<file path="config.mk">
export PLATFORM = asap7
export DESIGN_NAME = mem_access_unit
export DESIGN_NICKNAME = d
export VERILOG_FILES = /design/src/rtl/mau_pkg.sv /design/src/rtl/mem_access_unit_load_extender.sv /design/src/rtl/mem_access_unit.sv
export SDC_FILE = /design/constraint.sdc
export NUM_CORES = 1
export LEC_CHECK = 0
export BUFFER_PORTS_ARGS = -buffer_cell BUFx2_ASAP7_75t_R
export CAP_MARGIN = 20
export CORE_UTILIZATION = 56
export CORNER = TC
export CTS_CLUSTER_SIZE = 30
export DETAILED_ROUTE_END_ITERATION = 10
export MAX_ROUTING_LAYER = M5
export PLACE_DENSITY = 0.87
export SYNTH_ARGS = -nofsm -noshare
export SYNTH_HDL_FRONTEND = slang
export SYNTH_SLANG_ARGS = --single-unit
</file>
<file path="constraint.sdc">
# times in ps, capacitances in fF
create_clock -name Clk -period 770 [get_ports Clk]
set_clock_uncertainty 15 [all_clocks]
set_input_delay 77 -clock Clk [delete_from_list [all_inputs] [get_ports Clk]]
set_output_delay 77 -clock Clk [all_outputs]
set_load 0.5 [all_outputs]
</file>
<file path="src/rtl/mau_pkg.sv">
// mau_pkg: shared encodings, state enum and alignment helper for mem_access_unit
package mau_pkg;
   localparam logic [1:0] SZ_BYTE = 2'b00;
   localparam logic [1:0] SZ_HALF = 2'b01;
   localparam logic [1:0] SZ_WORD = 2'b10;
   localparam logic [1:0] SZ_RSVD = 2'b11;
   localparam logic RW_READ  = 1'b1;
   localparam logic RW_WRITE = 1'b0;
   localparam logic [1:0] ERR_NONE    = 2'b00;
   localparam logic [1:0] ERR_ALIGN   = 2'b01;
   localparam logic [1:0] ERR_TIMEOUT = 2'b10;
   typedef enum logic [2:0] {S_IDLE, S_ISSUE, S_RELEASE, S_RESP, S_ERR} state_t;
   // Reserved size is rejected the same way as a misaligned access.
   function automatic logic misaligned(input logic [1:0] size, input logic [1:0] addr);
      return size == SZ_RSVD || (size == SZ_HALF && addr[0]) || (size == SZ_WORD && addr != 2'b00);
   endfunction
endpackage

</file>
<file path="src/rtl/mem_access_unit_load_extender.sv">
// load_extender: combinational size/sign extension of right-justified load data
// Ports: data (raw captured word), size (SZ_* code), sgn (1 = sign-extend), ext (extended result)
module load_extender
   import mau_pkg::*;
#(
   parameter int DATA_W = 32
)(
   input  logic [DATA_W-1:0] data,
   input  logic [1:0]        size,
   input  logic              sgn,
   output logic [DATA_W-1:0] ext
);
   always_comb
      ext = size == SZ_BYTE ? {{(DATA_W-8){sgn & data[7]}}, data[7:0]}
          : size == SZ_HALF ? {{(DATA_W-16){sgn & data[15]}}, data[15:0]}
          : data;
endmodule

</file>
<file path="src/rtl/mem_access_unit.sv">
// mem_access_unit: single-request load/store sequencer running the MFA/MFC handshake to RAM
// Ports: Clk/reset (async active-high); req_* request from control unit (valid/ready, rw, addr,
//   size, signed, wdata); resp_* one-cycle completion (valid, rdata, err); mem_* RAM side
//   (mfa, rw, addr, size, wdata out; rdata, mfc in).
// Optional: define MAU_TIMEOUT_EN to bound each MFC wait by TIMEOUT_CYCLES (resp_err=10).
module mem_access_unit
   import mau_pkg::*;
#(
   parameter int ADDR_W         = 9,
   parameter int DATA_W         = 32,
   parameter int TIMEOUT_CYCLES = 16
)(
   input  logic              Clk,
   input  logic              reset,
   input  logic              req_valid,
   output logic              req_ready,
   input  logic              req_rw,
   input  logic [ADDR_W-1:0] req_addr,
   input  logic [1:0]        req_size,
   input  logic              req_signed,
   input  logic [DATA_W-1:0] req_wdata,
   output logic              resp_valid,
   output logic [DATA_W-1:0] resp_rdata,
   output logic [1:0]        resp_err,
   output logic              mem_mfa,
   output logic              mem_rw,
   output logic [ADDR_W-1:0] mem_addr,
   output logic [1:0]        mem_size,
   output logic [DATA_W-1:0] mem_wdata,
   input  logic [DATA_W-1:0] mem_rdata,
   input  logic              mem_mfc
);
   state_t state, state_n;
   logic rw_q, sgn_q, accept, active, timed_out, to_q;
   logic [ADDR_W-1:0] addr_q;
   logic [1:0] size_q;
   logic [DATA_W-1:0] wdata_q, rdata_q, ext, wmask;
   assign accept = req_valid && req_ready;
   assign active = state == S_ISSUE || state == S_RELEASE;
`ifdef MAU_TIMEOUT_EN
   localparam int CNT_W = $clog2(TIMEOUT_CYCLES + 1);
   logic [CNT_W-1:0] cnt;
   logic hold;
   // Completion wins over a timeout that lands on the same cycle.
   assign timed_out = cnt == CNT_W'(TIMEOUT_CYCLES - 1) &&
                      ((state == S_ISSUE && !mem_mfc) || (state == S_RELEASE && mem_mfc));
   always_ff @(posedge Clk or posedge reset)
      if (reset) begin
         cnt  <= '0;
         to_q <= 1'b0;
         hold <= 1'b0;
      end else begin
         cnt  <= state_n != state ? '0 : cnt + 1'b1;
         to_q <= timed_out ? 1'b1 : accept ? 1'b0 : to_q;
         hold <= timed_out ? 1'b1 : hold && mem_mfc;
      end
   // A stuck-high MFC after a timeout must clear before the RAM sees a new request.
   assign req_ready = state == S_IDLE && !(hold && mem_mfc);
`else
   logic unused_timeout;
   assign unused_timeout = |TIMEOUT_CYCLES;
   assign timed_out = 1'b0;
   assign to_q      = 1'b0;
   assign req_ready = state == S_IDLE;
`endif
   always_comb begin
      state_n = state;
      case (state)
         S_IDLE:    if (accept) state_n = misaligned(req_size, req_addr[1:0]) ? S_ERR : S_ISSUE;
         S_ISSUE:   state_n = mem_mfc ? S_RELEASE : timed_out ? S_RESP : S_ISSUE;
         S_RELEASE: state_n = !mem_mfc || timed_out ? S_RESP : S_RELEASE;
         default:   state_n = S_IDLE;
      endcase
   end
   always_ff @(posedge Clk or posedge reset)
      if (reset) state <= S_IDLE;
      else state <= state_n;
   always_ff @(posedge Clk or posedge reset)
      if (reset) begin
         rw_q    <= 1'b0;
         sgn_q   <= 1'b0;
         addr_q  <= '0;
         size_q  <= '0;
         wdata_q <= '0;
         rdata_q <= '0;
      end else begin
         if (accept) begin
            rw_q    <= req_rw;
            sgn_q   <= req_signed;
            addr_q  <= req_addr;
            size_q  <= req_size;
            wdata_q <= req_wdata;
         end
         // Only the first MFC-high cycle is captured; later RAM data is ignored.
         if (state == S_ISSUE && mem_mfc) rdata_q <= mem_rdata;
      end
   load_extender #(.DATA_W(DATA_W)) u_ext (.data(rdata_q), .size(size_q), .sgn(sgn_q), .ext(ext));
   assign wmask      = size_q == SZ_BYTE ? DATA_W'(8'hFF) : size_q == SZ_HALF ? DATA_W'(16'hFFFF) : '1;
   assign mem_mfa    = state == S_ISSUE;
   assign mem_rw     = active && rw_q;
   assign mem_addr   = active ? addr_q : '0;
   assign mem_size   = active ? size_q : '0;
   assign mem_wdata  = active ? wdata_q & wmask : '0;
   assign resp_valid = state == S_RESP || state == S_ERR;
   assign resp_err   = state == S_ERR ? ERR_ALIGN : (state == S_RESP && to_q) ? ERR_TIMEOUT : ERR_NONE;
   assign resp_rdata = (state == S_RESP && rw_q == RW_READ && !to_q) ? ext : '0;
endmodule

</file>
==> results of run 1 <==
## power groups by stage
stage / Combinational, mW / Sequential, mW / Clock, mW
after floorplan: 0.262 / 0.260 / 0
after global placement: 0.296 / 0.274 / 0
after detailed placement: 0.302 / 0.275 / 0
after CTS: 0.302 / 0.271 / 0.0687
after global routing: 0.318 / 0.276 / 0.0724
final: 0.302 / 0.271 / 0.0679
## registers in the layout (all words and copies together) (netlist names)
signal / flops
state: 3
addr_q: 9
rw_q: 1
wdata_q: 32
sgn_q: 1
rdata_q: 32
size_q: 2
## Yosys cell counts
master / number / area share (%)
OA21x2: 101 / 17
DFFASRHQNx1: 80 / 50
NAND2x1: 77 / 11
NOR2x1: 76 / 11
INVx1: 11 / 0.79
BUFx2: 10 / 1.2
BUFx3: 8 / 1.2
AO21x1: 7 / 1.0
BUFx4f: 7 / 1.3
AND3x1: 6 / 0.86
BUFx6f: 4 / 0.96
BUFx12f: 3 / 1.3
OR3x1: 3 / 0.43
AND2x2: 2 / 0.29
OR2x2: 2 / 0.29
OR4x1: 2 / 0.34
AOI21x1: 1 / 0.19
NAND2x2: 1 / 0.24
OAI22x1: 1 / 0.24
TIEHIx1: 1 / 0.072
TIELOx1: 1 / 0.072
XOR2x1: 1 / 0.29
## through the flow
| stage | hold slack, ps | power, mW | setup slack (ps) | util (%) | area [sq um] |
|---|---|---|---|---|---|
| 3_5_place_dp | 54.7 | 0.577 | 307 | 70.3 | 74.7 |
| 6_report | 11.2 | 0.641 | 225 | 72.0 | 76.6 |
| 2_1_floorplan | 53.6 | 0.522 | 465 | - | 64.2 |
| 5_1_grt | 2.95 | 0.666 | 206 | 72.0 | 76.6 |
| 4_1_cts | 0.308 | 0.642 | 229 | 71.6 | 76.2 |
| 3_3_place_gp | 54.7 | 0.570 | 314 | 70.3 | 74.7 |
## area by class of cell
cell class | count | area, sq um | area share (%)
clock inverters | 2 | 0.146 | 0.190
repair buffers | 165 | 12.3 | 16.1
tie cells | 81 | 3.54 | 4.63
multi-input cells | 280 | 26.2 | 34.2
flip-flops and latches | 80 | 30.3 | 39.6
clock buffers | 14 | 1.33 | 1.73
inverters | 11 | 0.496 | 0.647
well taps | 76 | 2.22 | 2.89
## cell families (layout without fill, tap and decap cells)
| family | count (synthesis) | in the layout | share of synthesized area (%) |
|---|---|---|---|
| AOI/OAI and AO/OA | 110 | 110 | 18.4 |
| xor gates and xnor gates | 1 | 1 | 0.288 |
| buffers and inverters | 43 | 192 | 6.75 |
| DFF | 80 | 80 | 49.9 |
| other | 2 | 81 | 0.144 |
| and+or+nand+nor | 169 | 169 | 24.5 |
## worst max-delay path by stage
stage                                     from       endpoint  slack, ps  cells after the start
final                     state[0]$_DFFE_PP0P_  mem_wdata[20]        225                      5
after global routing      state[0]$_DFFE_PP0P_  mem_wdata[20]        206                      5
after CTS                 state[0]$_DFFE_PP0P_  mem_wdata[17]        229                      5
after detailed placement  state[0]$_DFFE_PP0P_  mem_wdata[17]        307                      5
after global placement    state[0]$_DFFE_PP0P_  mem_wdata[26]        314                      5
after floorplan           state[0]$_DFFE_PP0P_  mem_wdata[22]        465                      7
## per-layer routing
layer | routed length (um) | vias to the layer above
M1 | - | 1660
M2 | 425 | 2277
M3 | 542 | 339
M4 | 188 | 80
M5 | 79 | 0
M6 | 0 | 0
M7 | 0 | -
## timing repair
action / 4_1_cts / 5_1_grt
endpoints found under the hold margin: 0 / 1
hold buffers: 0 / 1
endpoints found under the setup margin: 0 / 0
gates resized for setup: 0 / 0
==> out/results.txt, run 1 <==
CP max stage delay = 102 ps
Final wirelength = 1240 um
ANT nets after route = 0
Syn Area/Cell = 0.150 sq um
Most crowded layer after global routing = M2
Layout net count = 709
Least-Margin Pin Slew = 237 ps
Starting density of the core = 57.1%
Overflow after GRT = 0
Combinational share of power = 47.1%
Hold path startpoint = mem_rdata[24]
CTS root buf = BUFx2
First-pass GRT wire length = 1960 um
Fin. Hold Viols = 0
Fin. max-slew vios = 0
Clock network power share = 10.6%
Skew-Pair Late Insertion Delay = 64 ps
CORE AREA = 106 sq um
NetSw = 0.235 mW
CTS tree = built
# DRC = 0
CTS max path bufs = 2
Pin count of the biggest net entering global routing = 81
Die area = 154 sq um
DR pass1 iterations = 2
Number of CTS-inserted buffers = 9
TNS Setup = 0 ps
Tcrit/Tclk final = 70.8%
Diodes inserted = 0
Mapped Area = 60.7 sq um
M4 usage = 4.87%
Worst EP required = 678 ps
Share of post-route cells with drive strength above 1 = 45.5%
Synth Instances = 405
CP endpoint kind = output port
H-tree depth = 3
Critical path's slowest cell = NAND2x1
Cell Int Power = 0.405 mW
# rows = 38
Sequential share of the synthesized area = 49.9%
GR Layer Usage M3 = 18.0%
M2 Use GR = 22.4%
Most common cell after layout, fill and taps aside = BUFx2
Post CTS Setup Buffer Count = 0
P_leak = 54.4 nW
Outcome = finished, final reports clean
CP max FO = 20
Post-DR vias/cell = 6.14
R2R depth = 4
Setup violators final = 0
Startpoint type of the worst setup path = register
Vias = 4356
Max-cap viol count = 0
Hold EP = rdata_q[24]$_DFFE_PP0P_
Number of global-route vias before repair = 4214
Ports = 162
Yosys warnings = 1
Arrival @ worst endpoint = 453 ps
Crit path max-delay family = simple AND/OR/NAND/NOR gates
RR Startpoint = state[0]$_DFFE_PP0P_
Die X = 12.4 um
PwrDens = 8360 mW/mm^2
Clock sinks = 80
Distinct cell type count after synthesis = 22
GRT Util Overall = 12.9%
Filler cell count in the final layout = 572
RR Endpoint = wdata_q[4]$_DFFE_PP0P_
Fin cells = 709
Port Buf Inserts = 160
Slew Limit Headroom = 25.9%
Min-delay worst type = in -> reg
Flop and latch count out of synthesis = 80
Drt wl/cell = 1.74 um
Part of the power in registers = 42.3%
P&R area growth vs syn = 26.1%
Detailed Route Iter0 Violations = 93
Net Sw Frac = 36.7%
Class of the most critical setup path = reg -> out
Worst VDD drop = 2920 uV
CP cell instances = XOR2x1, NAND2x1, OR2x2, NOR2x1, BUFx2
Routability congestion estimate = 0.639
DP HPWL = 926 um
RSZ-0062 raised after global routing = false
Die H = 12.4 um
Max Freq = 1830 MHz
DP Cell Count = 691
Clock-pin slew on the worst setup and hold paths = 38 ps
Most frequent cells in the layout = BUFx2, OA21x2, DFFASRHQNx1, TIEHIx1, NAND2x1
Critical path buffers and inverters = 1
WHS Path Cells = 2
Reg2reg setup slack = 336 ps
Tmin final = 545 ps
No activity file was read; power rests on OpenSTA's default activity.
==> run 2: changes to the inputs <==
Settings changed: CORE_UTILIZATION 56 to 47, PLACE_DENSITY 0.87 to 0.78.
Clock period 770 ps to 480 ps, I/O delays scaled along.
==> run 2 against run 1 <==
Setup slack lost 150 ps. Sequential power grew 57%. Utilization shrank 5.7 points. Total power grew 67%. Worst hold slack lost 6.7 ps. Non-clock buffer count grew 82. Final cell count grew 12%. Flip-flop and latch count is the same. Global-route usage shrank 0.78 points. Cell area grew 8.6%. Critical path depth is the same. Combinational power grew 67%. Critical path type unchanged.
==> out/results.txt, run 2 (synthesized netlist as in run 1, its figures left out) <==
Outcome = finished, final reports clean (unchanged)
RR Startpoint = state[0]$_DFFE_PP0P_ (unchanged)
Slew Limit Headroom = 44.2% (was 25.9%)
GRT Util Overall = 12.1% (was 12.9%)
CORE AREA = 126 sq um (was 106 sq um)
CTS tree = built (unchanged)
Overflow after GRT = 0 (unchanged)
Starting density of the core = 48.4% (was 57.1%)
CP max stage delay = 94 ps (was 102 ps)
Fin. Hold Viols = 0 (unchanged)
Clock sinks = 80 (unchanged)
Detailed Route Iter0 Violations = 132 (was 93)
Die X = 13.4 um (was 12.4 um)
Share of post-route cells with drive strength above 1 = 51.7% (was 45.5%)
Fin cells = 797 (was 709)
Most common cell after layout, fill and taps aside = BUFx2 (unchanged)
Class of the most critical setup path = reg -> out (unchanged)
Reg2reg setup slack = 125 ps (was 336 ps)
Min-delay worst type = in -> async (was in -> reg)
Filler cell count in the final layout = 639 (was 572)
Final wirelength = 1350 um (was 1240 um)
Worst EP required = 417 ps (was 678 ps)
Drt wl/cell = 1.69 um (was 1.74 um)
Die area = 179 sq um (was 154 sq um)
Number of global-route vias before repair = 4630 (was 4214)
Routability congestion estimate = 0.605 (was 0.639)
Max-cap viol count = 0 (unchanged)
Design Power = 1.07 mW (was 0.641 mW)
H-tree depth = 3 (unchanged)
Most frequent cells in the layout = BUFx2, OA21x2, DFFASRHQNx1, TIEHIx1, NAND2x1 (unchanged)
Post CTS Setup Buffer Count = 0 (unchanged)
Startpoint type of the worst setup path = register (unchanged)
Arrival @ worst endpoint = 346 ps (was 453 ps)
# DRC = 0 (unchanged)
Pre-CTS setup slack = 133 ps (was 307 ps)
Post-DR vias/cell = 6.00 (was 6.14)
Hold_ws = 4.52 ps (was 11.2 ps)
DR pass1 iterations = 4 (was 2)
Top Metal Used = M5 (unchanged)
R2R depth = 5 (was 4)
CTS max path bufs = 2 (unchanged)
Smallest setup slack after layout = 70.6 ps (was 225 ps)
Tmin final = 409 ps
Worst Setup EP = mem_wdata[31] (was mem_wdata[20])
Max Freq = 2440 MHz
DP Cell Count = 700 (was 691)
Critical Path Start = state[0]$_DFFE_PP0P_ (unchanged)
Diodes inserted = 0 (unchanged)
Clock-pin slew on the worst setup and hold paths = 26 ps (was 38 ps)
CTS root buf = BUFx4 (was BUFx2)
Cts repair resizes = 0 (unchanged)
DR WL M3 = 612 um (was 542 um)
Design area = 83.2 sq um (was 76.6 sq um)
Utilization after layout = 66.3% (was 72.0%)
# rows = 41 (was 38)
Vias = 4783 (was 4356)
Tcrit/Tclk final = 85.3%
RSZ-0062 raised after global routing = false (unchanged)
Crit path max-delay family = simple AND/OR/NAND/NOR gates (unchanged)
ANT nets after route = 0 (unchanged)
Die H = 13.4 um (was 12.4 um)
M2 wire length = 510 um (was 425 um)
Fin. max-slew vios = 0 (unchanged)
Least-Margin Pin Slew = 178 ps (was 237 ps)
Biggest regs = rdata_q x32, wdata_q x32, addr_q x9 (unchanged)
P&R area growth vs syn = 37.0% (was 26.1%)
Pin count of the biggest net entering global routing = 65 (was 81)
P_leak = 61.0 nW (was 54.4 nW)
CP endpoint kind = output port (unchanged)
Post-CTS Hold Buffers = 79 (was 0)
PwrDens = 12900 mW/mm^2 (was 8360 mW/mm^2)
DP Area = 75.3 sq um (was 74.7 sq um)
Setup violators final = 0 (unchanged)
M4 routed wirelength = 150 um (was 188 um)
CP cell instances = XOR2x1, NAND2x1, OR2x2, NOR2x1, BUFx2 (unchanged)
RR Endpoint = addr_q[2]$_DFFE_PP0P_ (was wdata_q[4]$_DFFE_PP0P_)
Worst path depth = 5 (unchanged)
DP HPWL = 959 um (was 926 um)
Skew-Pair Late Insertion Delay = 62 ps (was 64 ps)
Critical path's slowest cell = DFFASRHQNx1 (was NAND2x1)
TNS Setup = 0 ps (unchanged)
Port Buf Inserts = 160 (unchanged)
Critical path buffers and inverters = 1 (unchanged)
Number of CTS-inserted buffers = 9 (unchanged)
Ports = 162 (unchanged)
First-pass GRT wire length = 2160 um (was 1960 um)
Worst VDD drop = 3790 uV (was 2920 uV)
Layout net count = 791 (was 709)
CP max FO = 17 (was 20)
run 2: cell count changes in the layout (fill, tap and decap cells not counted), sizes merged:
cell  previous run  this run
BUF            179       260
INV             13        14
run 2: worst reg2reg max path: cells and delay by family, from the launching register on:
kind,cells,stage delay (ps)
AO/OA/AOI/OAI,1,24
flip-flops,1,94
buffers and inverters,1,67
AND/OR/NAND/NOR,3,138
run 2: area by class of cell:
class / count / area [sq um] / share of cell area [%]
clock inverter: 3 / 0.219 / 0.263
clock buffer: 13 / 1.74 / 2.09
inverter: 11 / 0.496 / 0.596
timing repair buffer: 247 / 18.3 / 22.0
multi-input combinational: 280 / 26.2 / 31.5
tap: 82 / 2.39 / 2.87
sequential: 80 / 30.3 / 36.4
tie: 81 / 3.54 / 4.26
run 2: worst min path at each step:
stage | to | slack (ps) | cells after the start
after floorplan | state[0]$_DFFE_PP0P_ | 29 | 1
after global placement | state[0]$_DFFE_PP0P_ | 48 | 2
after detailed placement | state[0]$_DFFE_PP0P_ | 48 | 2
after CTS | rdata_q[26]$_DFFE_PP0P_ | 4 | 3
after global routing | rdata_q[19]$_DFFE_PP0P_ | 0.2 | 3
final | rdata_q[26]$_DFFE_PP0P_ | 5 | 2
run 2: layer usage:
metal | track usage (%) | vias up
M6 | - | 0
M1 | - | 1824
M7 | - | -
M4 | 3.08 | 85
M5 | 4.01 | 0
M2 | 21.7 | 2546
M3 | 17.3 | 328
run 2: power breakdown:
part | internal (mW) | switching (mW) | leakage, nW
combinational | 0.272 | 0.233 | 43.4
sequential | 0.341 | 0.0850 | 15.1
clock | 0.0710 | 0.0681 | 2.53
==> run 3: changes to the inputs <==
Settings changed: BUFFER_PORTS_ARGS -buffer_cell BUFx2_ASAP7_75t_R to -buffer_cell BUFx3_ASAP7_75t_R.
==> run 3 against run 2 <==
The flow now finishes with violations (negative hold slack). Count of clock-buffer cells in the layout is 1 higher. Sequential share of layout area shrank 1.1 points. Routed wire length shrank 0.67%. Critical endpoint is now mem_wdata[21]. Largest cell class unchanged. Largest power group unchanged.
==> out/results.txt, run 3 (synthesized netlist as in run 1, its figures left out) <==
Number of global-route vias before repair = 4507 (was 4630)
CTS tree = built (unchanged)
Post CTS Setup Buffer Count = 0 (unchanged)
Pin count of the biggest net entering global routing = 81 (was 65)
Most frequent cells in the layout = BUFx3, OA21x2, DFFASRHQNx1, TIEHIx1, BUFx2 (was BUFx2, OA21x2, DFFASRHQNx1, TIEHIx1, NAND2x1)
Vias = 4764 (was 4783)
Worst EP required = 417 ps (about the same)
Fin. max-slew vios = 0 (unchanged)
Starting density of the core = 48.4% (unchanged)
Die area = 179 sq um (unchanged)
CORE AREA = 126 sq um (unchanged)
CP max FO = 17 (unchanged)
Tmin final = 408 ps (was 409 ps)
Overflow after GRT = 0 (unchanged)
Startpoint type of the worst setup path = register (unchanged)
Clock-pin slew on the worst setup and hold paths = 24 ps (was 26 ps)
DR WL M3 = 610 um (was 612 um)
Outcome = complete, but fails checks (was finished, final reports clean)
Max Freq = 2450 MHz (was 2440 MHz)
# DRC = 0 (unchanged)
Routability congestion estimate = 0.599 (was 0.605)
Storage cell area = 30.3 sq um (unchanged)
Ports = 162 (unchanged)
Slew Limit Headroom = 49.5% (was 44.2%)
Hold_ws = -2.47 ps (was 4.52 ps)
Arrival @ worst endpoint = 345 ps (was 346 ps)
Max-cap viol count = 0 (unchanged)
PwrDens = 12800 mW/mm^2 (was 12900 mW/mm^2)
Skew-Pair Late Insertion Delay = 62 ps (about the same)
Drt wl/cell = 1.68 um (was 1.69 um)
Die H = 13.4 um (unchanged)
RSZ-0062 raised after global routing = false (unchanged)
Pre-CTS setup slack = 137 ps (was 133 ps)
M4 routed wirelength = 155 um (was 150 um)
Diodes inserted = 0 (unchanged)
P_leak = 68.5 nW (was 61.0 nW)
Critical path's slowest cell = DFFASRHQNx1 (unchanged)
Detailed Route Iter0 Violations = 101 (was 132)
DP HPWL = 954 um (was 959 um)
CP endpoint kind = output port (unchanged)
First-pass GRT wire length = 2160 um (about the same)
Area of the multi-input gates = 26.2 sq um (unchanged)
Worst VDD drop = 3300 uV (was 3790 uV)
P&R area growth vs syn = 41.1% (was 37.0%)
Port Buf Inserts = 160 (unchanged)
Cts repair resizes = 0 (unchanged)
Smallest setup slack after layout = 71.6 ps (was 70.6 ps)
Number of CTS-inserted buffers = 9 (unchanged)
Layout net count = 791 (unchanged)
DP Cell Count = 701 (was 700)
Fin. Hold Viols = 4 (was 0)
Filler cell count in the final layout = 609 (was 639)
Final wirelength = 1340 um (was 1350 um)
Class of the most critical setup path = reg -> out (unchanged)
# rows = 41 (unchanged)
M2 wire length = 501 um (was 510 um)
Least-Margin Pin Slew = 162 ps (was 178 ps)
Most common cell after layout, fill and taps aside = BUFx3 (was BUFx2)
Tcrit/Tclk final = 85.1% (was 85.3%)
Biggest regs = rdata_q x32, wdata_q x32, addr_q x9 (unchanged)
Share of post-route cells with drive strength above 1 = 51.7% (about the same)
CP max stage delay = 94 ps (about the same)
ANT nets after route = 0 (unchanged)
DR pass1 iterations = 4 (unchanged)
Post-DR vias/cell = 5.98 (was 6.00)
Failing checks = negative hold slack
H-tree depth = 3 (unchanged)
CTS max path bufs = 2 (unchanged)
Setup violators final = 0 (unchanged)
Die X = 13.4 um (unchanged)
Clock sinks = 80 (unchanged)
CP cell instances = XOR2x1, NAND2x1, OR2x2, NOR2x1, BUFx3 (was XOR2x1, NAND2x1, OR2x2, NOR2x1, BUFx2)
TNS Setup = 0 ps (unchanged)
Min-delay worst type = in -> async (unchanged)
GRT Util Overall = 12.2% (was 12.1%)
CTS root buf = BUFx4 (unchanged)
Design Power = 1.10 mW (was 1.07 mW)
Fin cells = 796 (was 797)
run 3: path summary, 6_finish.rpt:
kind	cells after the start	from	slack (ps)	endpoint
worst min register to register	2	rdata_q[9]$_DFFE_PP0P_	54	rdata_q[9]$_DFFE_PP0P_
max in group asynchronous	4	reset	351	addr_q[5]$_DFFE_PP0P_
min in group Clk	3	req_wdata[4]	4	wdata_q[4]$_DFFE_PP0P_
worst max-delay path	5	state[0]$_DFFE_PP0P_	72	mem_wdata[21]
worst min-delay path	3	reset	-2	rdata_q[26]$_DFFE_PP0P_
worst max register to register	5	state[0]$_DFFE_PP0P_	127	addr_q[8]$_DFFE_PP0P_
run 3: cell type report:
class	instances	share of cell area, %
Clock inverter	1	0.0851
Timing Repair Buffer	247	24.3
Tap cell	82	2.79
Clock buffer	14	2.08
Inverter	11	0.578
Sequential cell	80	35.4
Multi-Input combinational cell	280	30.6
Tie cell	81	4.13
run 3: where the power goes:
group | switching (mW) | total, mW | leakage, nW | internal [mW]
sequential | 0.0847 | 0.426 | 15.1 | 0.341
clock | 0.0640 | 0.134 | 2.38 | 0.0695
combinational | 0.236 | 0.539 | 51.0 | 0.303
total | 0.385 | 1.10 | 68.5 | 0.713
run 3: routing by layer:
layer	track usage [%]	share of wire, %	up-vias
M1	-	-	1824
M2	22.0	37	2523
M3	17.0	46	324
M4	3.79	12	93
M5	3.52	5.3	0
M6	-	0	0
M7	-	0	-
run 3: critical path: cells and delay by family (launching register included):
kind,cells,cell delay [ps]
xor gates and xnor gates,1,41
buffers and inverters,1,23
DFF,1,94
and+or+nand+nor,3,115
run 3: timing repair:
item / CTS / global route
setup endpoints to repair: 0 / 0
hold buffers: 79 / 0
endpoints found under the hold margin: 78 / 0
run 3: stage by stage:
stage          hold WS [ps]  instance area, sq um  util [%]
2_1_floorplan          28.7                  64.2         -
3_3_place_gp           45.6                  77.7      61.9
3_5_place_dp           45.5                  77.7      61.9
4_1_cts                3.53                  85.3      67.9
5_1_grt               0.534                  85.7      68.3
6_report              -2.47                  85.7      68.3
